File: config.mk
export PLATFORM = ihp-sg13g2
export DESIGN_NAME = mul_issue_arbiter_flat
export DESIGN_NICKNAME = d
export VERILOG_FILES = /design/src/rtl/mul_issue_arbiter_if.sv /design/src/rtl/mul_issue_arbiter.sv /design/src/flat_wrapper.sv
export SDC_FILE = /design/constraint.sdc
export NUM_CORES = 1
export LEC_CHECK = 0
export ABC_AREA = 1
export BUFFER_PORTS_ARGS = -buffer_cell sg13g2_buf_2
export CAP_MARGIN = 10
export CORE_MARGIN = 17
export CORE_UTILIZATION = 35
export DETAILED_ROUTE_END_ITERATION = 12
export SYNTH_ARGS = -nofsm -noshare
export SYNTH_HDL_FRONTEND = slang
export SYNTH_SLANG_ARGS = --single-unit
File: constraint.sdc
create_clock -name clk -period 1.85 [get_ports clk]
set_clock_uncertainty 0.15 [all_clocks]
set_input_delay 0.37 -clock clk [delete_from_list [all_inputs] [get_ports clk]]
set_output_delay 0.37 -clock clk [all_outputs]
set_load 0.02 [all_outputs]
File: src/rtl/mul_issue_arbiter_if.sv
// Issue/multiplier/writeback bundle for the shared multiplier arbiter.
// Master is the surrounding core (requesters, multiplier array, writeback); slave is the arbiter.
// Request slots use valid/ready, the multiplier path is fixed-latency, writeback uses valid/ready.
interface mul_issue_arbiter_if #(
  parameter int TAG_W = 6
);
  logic             req0_valid;
  logic             req0_ready;
  logic [5:0]       req0_op;
  logic [31:0]      req0_x;
  logic [31:0]      req0_y;
  logic [TAG_W-1:0] req0_tag;

  logic             req1_valid;
  logic             req1_ready;
  logic [5:0]       req1_op;
  logic [31:0]      req1_x;
  logic [31:0]      req1_y;
  logic [TAG_W-1:0] req1_tag;

  logic [31:0]      mul_x;
  logic [31:0]      mul_y;
  logic             mul_signed;
  logic [31:0]      prod_s_hi;
  logic [31:0]      prod_s_lo;
  logic [31:0]      prod_u_hi;
  logic [31:0]      prod_u_lo;

  logic             wb_valid;
  logic             wb_ready;
  logic [31:0]      wb_hi;
  logic [31:0]      wb_lo;
  logic [TAG_W-1:0] wb_tag;

  modport master (
    output req0_valid, req0_op, req0_x, req0_y, req0_tag,
    input  req0_ready,
    output req1_valid, req1_op, req1_x, req1_y, req1_tag,
    input  req1_ready,
    input  mul_x, mul_y, mul_signed,
    output prod_s_hi, prod_s_lo, prod_u_hi, prod_u_lo,
    input  wb_valid, wb_hi, wb_lo, wb_tag,
    output wb_ready
  );

  modport slave (
    input  req0_valid, req0_op, req0_x, req0_y, req0_tag,
    output req0_ready,
    input  req1_valid, req1_op, req1_x, req1_y, req1_tag,
    output req1_ready,
    output mul_x, mul_y, mul_signed,
    input  prod_s_hi, prod_s_lo, prod_u_hi, prod_u_lo,
    output wb_valid, wb_hi, wb_lo, wb_tag,
    input  wb_ready
  );
endinterface

File: src/rtl/mul_issue_arbiter.sv
// Shared MULT/MULTU issue arbiter: slot0>slot1 grant, LAT-deep tag line, result FIFO to writeback.
// Latency: grant -> wb_valid is LAT+1 cycles; one grant per cycle while credits remain.
// Backpressure: a result slot is reserved at grant; wb_ready low stalls grants once credits run out.
// Optional: define MUL_PERF_CNT_EN for perf_grants/perf_stall counters.
module mul_issue_arbiter #(
  parameter int LAT          = 6,
  parameter int RESULT_DEPTH = 4,
  parameter int TAG_W        = 6
) (
  input  logic              clk,
  input  logic              reset,
  input  logic              flush,
  mul_issue_arbiter_if.slave bus
`ifdef MUL_PERF_CNT_EN
  ,
  output logic [31:0]       perf_grants,
  output logic [31:0]       perf_stall
`endif
);

  // Opcode encodings shared with isa.h (MIPS funct field values)
  localparam logic [5:0] OP_MULT  = 6'h18;
  localparam logic [5:0] OP_MULTU = 6'h19;
  localparam int PTR_W = (RESULT_DEPTH > 1) ? $clog2(RESULT_DEPTH) : 1;
  localparam int CNT_W = $clog2(RESULT_DEPTH + 1);

  typedef struct packed {
    logic             vld;
    logic [TAG_W-1:0] tag;
    logic             sgn;
    logic             known;
  } stage_t;

  typedef struct packed {
    logic [31:0]      hi;
    logic [31:0]      lo;
    logic [TAG_W-1:0] tag;
  } res_t;

  stage_t           dl_q [LAT];
  stage_t           dl_d [LAT];
  res_t             mem_q [RESULT_DEPTH];
  res_t             mem_d [RESULT_DEPTH];
  logic [PTR_W-1:0] wr_ptr_q, wr_ptr_d, rd_ptr_q, rd_ptr_d;
  logic [CNT_W-1:0] occ_q, occ_d, count_q, count_d;
  logic             wb_valid_q, wb_valid_d;
  res_t             wb_q, wb_d;

  logic             can_issue, gnt0, gnt1, grant, push, pop;
  logic [5:0]       sel_op;
  logic [TAG_W-1:0] sel_tag;
  logic             op_known, op_signed;
  res_t             push_ent, head;

  function automatic logic [PTR_W-1:0] ptr_inc(input logic [PTR_W-1:0] p);
    if (p == PTR_W'(RESULT_DEPTH - 1)) return '0;
    return p + PTR_W'(1);
  endfunction

  // Grant selection and operand mux; the granted slot drives the multiplier this cycle
  always_comb begin
    can_issue = !reset && !flush && (count_q < CNT_W'(RESULT_DEPTH));
    gnt0      = bus.req0_valid && can_issue;
    gnt1      = bus.req1_valid && !bus.req0_valid && can_issue;
    grant     = gnt0 || gnt1;
    sel_op    = gnt0 ? bus.req0_op  : bus.req1_op;
    sel_tag   = gnt0 ? bus.req0_tag : bus.req1_tag;
    op_known  = grant && ((sel_op == OP_MULT) || (sel_op == OP_MULTU));
    op_signed = grant && (sel_op == OP_MULT);
    bus.req0_ready = gnt0;
    bus.req1_ready = gnt1;
    bus.mul_x      = gnt0 ? bus.req0_x : (gnt1 ? bus.req1_x : 32'h0);
    bus.mul_y      = gnt0 ? bus.req0_y : (gnt1 ? bus.req1_y : 32'h0);
    bus.mul_signed = op_signed;
  end

  // Delay line tracks each op alongside the multiplier pipe; flush kills every stage
  always_comb begin
    dl_d[0] = '{vld: grant, tag: grant ? sel_tag : '0, sgn: op_signed, known: op_known};
    for (int i = 1; i < LAT; i++) dl_d[i] = dl_q[i-1];
    if (flush) begin
      for (int i = 0; i < LAT; i++) dl_d[i].vld = 1'b0;
    end
  end

  // Result FIFO and credit count; head view is registered from the next-state FIFO
  always_comb begin
    push = dl_q[LAT-1].vld && !flush;
    pop  = wb_valid_q && bus.wb_ready;
    push_ent.tag = dl_q[LAT-1].tag;
    if (!dl_q[LAT-1].known) begin
      push_ent.hi = 32'h0;
      push_ent.lo = 32'h0;
    end else if (dl_q[LAT-1].sgn) begin
      push_ent.hi = bus.prod_s_hi;
      push_ent.lo = bus.prod_s_lo;
    end else begin
      push_ent.hi = bus.prod_u_hi;
      push_ent.lo = bus.prod_u_lo;
    end
    mem_d    = mem_q;
    wr_ptr_d = wr_ptr_q;
    rd_ptr_d = rd_ptr_q;
    if (push) begin
      mem_d[wr_ptr_q] = push_ent;
      wr_ptr_d        = ptr_inc(wr_ptr_q);
    end
    if (pop) rd_ptr_d = ptr_inc(rd_ptr_q);
    occ_d   = occ_q + CNT_W'(push) - CNT_W'(pop);
    count_d = count_q + CNT_W'(grant) - CNT_W'(pop);
    if (flush) begin
      wr_ptr_d = '0;
      rd_ptr_d = '0;
      occ_d    = '0;
      count_d  = '0;
    end
    head       = mem_d[rd_ptr_d];
    wb_valid_d = (occ_d != '0);
    wb_d       = wb_valid_d ? head : '0;
  end

  // State registers with synchronous reset
  always_ff @(posedge clk) begin
    if (reset) begin
      for (int i = 0; i < LAT; i++) dl_q[i] <= '0;
      for (int i = 0; i < RESULT_DEPTH; i++) mem_q[i] <= '0;
      wr_ptr_q   <= '0;
      rd_ptr_q   <= '0;
      occ_q      <= '0;
      count_q    <= '0;
      wb_valid_q <= 1'b0;
      wb_q       <= '0;
    end else begin
      dl_q       <= dl_d;
      mem_q      <= mem_d;
      wr_ptr_q   <= wr_ptr_d;
      rd_ptr_q   <= rd_ptr_d;
      occ_q      <= occ_d;
      count_q    <= count_d;
      wb_valid_q <= wb_valid_d;
      wb_q       <= wb_d;
    end
  end

  assign bus.wb_valid = wb_valid_q;
  assign bus.wb_hi    = wb_q.hi;
  assign bus.wb_lo    = wb_q.lo;
  assign bus.wb_tag   = wb_q.tag;

  // Credits are reserved at grant, so a push into a full FIFO means the accounting broke
  a_no_overflow: assert property (@(posedge clk) disable iff (reset)
    !(push && !pop && (occ_q == CNT_W'(RESULT_DEPTH))));

`ifdef MUL_PERF_CNT_EN
  logic [31:0] perf_grants_q, perf_grants_d, perf_stall_q, perf_stall_d;
  logic        stall;

  // Count grants and credit-blocked request cycles; flush does not clear them
  always_comb begin
    stall = (bus.req0_valid || bus.req1_valid) && !reset && !flush &&
            (count_q >= CNT_W'(RESULT_DEPTH));
    perf_grants_d = perf_grants_q + 32'(grant);
    perf_stall_d  = perf_stall_q + 32'(stall);
  end

  // Counter registers
  always_ff @(posedge clk) begin
    if (reset) begin
      perf_grants_q <= '0;
      perf_stall_q  <= '0;
    end else begin
      perf_grants_q <= perf_grants_d;
      perf_stall_q  <= perf_stall_d;
    end
  end

  assign perf_grants = perf_grants_q;
  assign perf_stall  = perf_stall_q;
`endif

endmodule

File: src/flat_wrapper.sv
// flat-port wrapper written by rule: the top's interface ports become plain ports
module mul_issue_arbiter_flat 
#(
  parameter int LAT          = 6,
  parameter int RESULT_DEPTH = 4,
  parameter int TAG_W        = 6
)
  (clk, reset, flush, bus_req0_valid, bus_req0_op, bus_req0_x, bus_req0_y, bus_req0_tag, bus_req0_ready, bus_req1_valid, bus_req1_op, bus_req1_x, bus_req1_y, bus_req1_tag, bus_req1_ready, bus_mul_x, bus_mul_y, bus_mul_signed, bus_prod_s_hi, bus_prod_s_lo, bus_prod_u_hi, bus_prod_u_lo, bus_wb_valid, bus_wb_hi, bus_wb_lo, bus_wb_tag, bus_wb_ready);
  mul_issue_arbiter_if #(.TAG_W(TAG_W)) bus_i ();
  input  logic clk;
  input  logic reset;
  input  logic flush;
  input wire logic [$bits(bus_i.req0_valid)-1:0] bus_req0_valid;
  input wire logic [$bits(bus_i.req0_op)-1:0] bus_req0_op;
  input wire logic [$bits(bus_i.req0_x)-1:0] bus_req0_x;
  input wire logic [$bits(bus_i.req0_y)-1:0] bus_req0_y;
  input wire logic [$bits(bus_i.req0_tag)-1:0] bus_req0_tag;
  output wire logic [$bits(bus_i.req0_ready)-1:0] bus_req0_ready;
  input wire logic [$bits(bus_i.req1_valid)-1:0] bus_req1_valid;
  input wire logic [$bits(bus_i.req1_op)-1:0] bus_req1_op;
  input wire logic [$bits(bus_i.req1_x)-1:0] bus_req1_x;
  input wire logic [$bits(bus_i.req1_y)-1:0] bus_req1_y;
  input wire logic [$bits(bus_i.req1_tag)-1:0] bus_req1_tag;
  output wire logic [$bits(bus_i.req1_ready)-1:0] bus_req1_ready;
  output wire logic [$bits(bus_i.mul_x)-1:0] bus_mul_x;
  output wire logic [$bits(bus_i.mul_y)-1:0] bus_mul_y;
  output wire logic [$bits(bus_i.mul_signed)-1:0] bus_mul_signed;
  input wire logic [$bits(bus_i.prod_s_hi)-1:0] bus_prod_s_hi;
  input wire logic [$bits(bus_i.prod_s_lo)-1:0] bus_prod_s_lo;
  input wire logic [$bits(bus_i.prod_u_hi)-1:0] bus_prod_u_hi;
  input wire logic [$bits(bus_i.prod_u_lo)-1:0] bus_prod_u_lo;
  output wire logic [$bits(bus_i.wb_valid)-1:0] bus_wb_valid;
  output wire logic [$bits(bus_i.wb_hi)-1:0] bus_wb_hi;
  output wire logic [$bits(bus_i.wb_lo)-1:0] bus_wb_lo;
  output wire logic [$bits(bus_i.wb_tag)-1:0] bus_wb_tag;
  input wire logic [$bits(bus_i.wb_ready)-1:0] bus_wb_ready;
  assign bus_i.req0_valid = bus_req0_valid;
  assign bus_i.req0_op = bus_req0_op;
  assign bus_i.req0_x = bus_req0_x;
  assign bus_i.req0_y = bus_req0_y;
  assign bus_i.req0_tag = bus_req0_tag;
  assign bus_req0_ready = bus_i.req0_ready;
  assign bus_i.req1_valid = bus_req1_valid;
  assign bus_i.req1_op = bus_req1_op;
  assign bus_i.req1_x = bus_req1_x;
  assign bus_i.req1_y = bus_req1_y;
  assign bus_i.req1_tag = bus_req1_tag;
  assign bus_req1_ready = bus_i.req1_ready;
  assign bus_mul_x = bus_i.mul_x;
  assign bus_mul_y = bus_i.mul_y;
  assign bus_mul_signed = bus_i.mul_signed;
  assign bus_i.prod_s_hi = bus_prod_s_hi;
  assign bus_i.prod_s_lo = bus_prod_s_lo;
  assign bus_i.prod_u_hi = bus_prod_u_hi;
  assign bus_i.prod_u_lo = bus_prod_u_lo;
  assign bus_wb_valid = bus_i.wb_valid;
  assign bus_wb_hi = bus_i.wb_hi;
  assign bus_wb_lo = bus_i.wb_lo;
  assign bus_wb_tag = bus_i.wb_tag;
  assign bus_i.wb_ready = bus_wb_ready;
  mul_issue_arbiter #(.LAT(LAT), .RESULT_DEPTH(RESULT_DEPTH), .TAG_W(TAG_W)) u_core (.clk(clk), .reset(reset), .flush(flush), .bus(bus_i));
endmodule
==> key figures <==
Floorplanning
  • Rows: 92
  • Die span in y: 385 um
  • N_taps: 0
  • Core ar.: 122,000 um^2
  • Horiz. Die Dim: 385 um
  • Die area: 148,000 um^2
  • Ports: 424
  • Initial core utilization: 35.4%

Timing
  • FMAX: 0.530 GHz
  • Final Hold Viols: 0
  • RSZ-0062 raised after global routing: yes
  • Final setup margin: -0.0376 ns
  • Post-layout minimum cycle time: 1.89 ns
  • Worst-margin pin slew: 0.300 ns
  • Max-fanout violation count: 0
  • Final max-slew violation count: 0
  • Period utilisation layout: 102%
  • Minimum hold slack: 0.0950 ns
  • Max_slew headroom: 88.0%
  • Count of final setup violators: 1

Worst setup path
  • Most common cell on crit path: buf_2
  • Critical path's top delay family: buffers and inverters
  • CP Capture Type: primary output
  • CP Max Fanout: 5
  • Startpoint Class: input port
  • WP data required: 1.33 ns
  • Critical path class: in2out
  • Crit path arrival time: 1.37 ns
  • Buf+Inv Stages, Crit Path: 6
  • Worst path max stage delay: 0.13 ns
  • Crit-path cells: buf_4 -> inv_8 -> nand2_2 -> buf_2 -> nor3_2 -> buf_2 -> nand4_1 -> a22oi_1 -> buf_1 -> and2_2 -> buf_8
  • Crit-path slowest cell: a22oi_1

Synthesis
  • Ys Warns: 1
  • Synthesized area per cell: 15.5 um^2
  • Synth cell types: 31
  • Share of the synthesized area in the top cell type: 47.2%
  • Sequential share of the synthesized area: 47.2%
  • Top cell type by total area after synthesis: dfrbpq_1
  • Top cells by area, synth: dfrbpq_1 (47%), nor2_1 (6.9%), nand2_1 (6.6%)
  • Ys flop type: dfrbpq_1
  • Top post-synthesis cells by count: dfrbpq_1 (415), nor2_1 (407), nand2_1 (393)
  • Cell with the most instances after synthesis: dfrbpq_1
  • Mapped Area: 43,000 um^2
  • Post-Syn Instances: 2,777
  • Yosys reg bits: 415

Route
  • Vias after detailed routing: 20,300
  • DRT Wirelength: 99,500 um
  • TritonRoute pass-1 iters: 5
  • Antenna-violating nets left: 0
  • # DRC: 0
  • Number of DRC markers in iteration 0: 821
  • Via/cell ratio: 5.11
  • Routed wire length per instance: 25.0 um

Global routing
  • Initial antenna violation count: 0
  • GRT Residual Overflow: 0
  • Vias in the first global route: 21,000
  • Largest net degree at the start of global routing: 9
  • First-pass GRT wire length: 149,000 um
  • Total GRT Usage: 8.60%

Place
  • HPWL after detailed placement: 81,100 um
  • Worst slack, placed: -0.202 ns
  • RePlAce Congestion: 0.644
  • Input/output buffers: 423

Clock tree
  • H-tree Lvls: 3
  • CTS root buf: buf_16
  • Clock transition at the registers of the reported paths: 0.02 ns
  • TritonCTS clock tree: done
  • Clock sinks: 415
  • Post-CTS Hold Fix Bufs: 0
  • Clock buffer depth: 3
  • Clock Latency Late Sink: 0.30 ns
  • CTS Buf Count: 61

Final layout
  • Core Util, Final: 44.6%
  • Diodes inserted: 0
  • Fraction of layout cells with a size suffix above 1: 25.8%
  • Area Overhead vs Synth: 26.0%
  • Final net count: 4,268

Outcome
  • Failing checks: setup timing
  • Status: finished, violations left

Pwr
  • Pwr Density: 381 nW/um^2
  • Worst vdd ir: 10.9 mV
  • Total Power: 20.7 mW
  • Leak Pwr: 4500 nW

Job
  • Max Cap Violations: 0

Min path
  • Worst hold path type: in2reg
## metrics by stage
stage          setup TNS (ns)  cells  instance area (um^2)
4_1_cts                     0   3986                 54200
2_1_floorplan               0   3191                 46000
5_1_grt                 -1.20   3985                 54200
3_3_place_gp            -1.11   3904                 51000
6_report              -0.0376   3985                 54200
3_5_place_dp            -3.62   3905                 51000
## layer usage
| layer | GRT usage [%] | up-vias | routed length [um] |
|---|---|---|---|
| Metal1 | - | 11200 | - |
| Metal2 | 20.8 | 8790 | 52300 |
| Metal3 | 13.9 | 340 | 44300 |
| Metal4 | 0.350 | 4 | 2890 |
| Metal5 | 0 | - | 27 |
## flip-flops by register name (all words and copies together), names as in the netlist
register             flops
u_core.bus.wb_hi        32
u_core.bus.wb_valid      1
u_core.wr_ptr_q          2
u_core.bus.wb_lo        32
u_core.dl_d             40
u_core.rd_ptr_q          2
u_core.bus.wb_tag        6
u_core.occ_q             3
u_core.count_q           3
u_core.dl_q             14
u_core.mem_q           280
## cell type report
type,count,area (um^2)
clock inverters,1,5.44
inverters,104,622
clock buffers,65,2950
fillers,7496,67500
repair buffers,933,9100
multi-input cells,2052,18200
tie cells,415,3010
flip-flops and latches,415,20300
## cell families (layout without fill, tap and decap cells)
kind of cell	count (synthesis)	after routing	share of synthesized area [%]
compound gates	436	436	10.3
other cells	1	415	0.0169
flops	415	415	47.2
simple gates	1612	1612	31.8
buf+inv	309	1103	10.4
xor+xnor	4	4	0.135
## path summary, 6_finish.rpt
path                            cells past startpoint  slack, ns                    startpoint                         end
worst min register to register                      1        0.1    u_core.dl_d[38]$_SDFF_PP0_  u_core.dl_d[29]$_SDFF_PP0_
worst max-delay path                               11      -0.04                         flush              bus_mul_signed
worst max register to register                     15       0.20  u_core.count_q[2]$_SDFF_PP0_  u_core.dl_d[37]$_SDFF_PP0_
worst min-delay path                                3        0.1               bus_req0_tag[0]  u_core.dl_d[38]$_SDFF_PP0_
## where the power goes
group | switching (mW) | internal [mW] | total (mW)
logic | 0.370 | 0.283 | 0.654
clock network | 2.73 | 5.10 | 7.84
registers | 0.00222 | 12.2 | 12.2
total | 3.10 | 17.6 | 20.7
## cells in the final DEF (no fill, tap or decap), types with 104 or more instances in the layout
master    synthesis  layout
buf_2            45     491
tiehi             1     415
dfrbpq_1        415     414
nor2_1          407     407
nand2_1         393     393
buf_1            33     339
nand3_1         278     278
a21oi_1         240     240
nor2_2          195     195
and2_1          126     125
o21ai_1         104     104
## tightest hold or removal path, cell delays in order
cell and delay, ns:
buf_2 0.06, inv_1 0.03, a21oi_1 0.05
## timing repair
item / 4_1_cts / 5_1_grt
pin swaps: 3 / 3
setup endpoints to repair: 60 / 64
setup buffers: 15 / 2
resized for setup: 14 / 11
No activity file was read; power rests on OpenSTA's default activity.
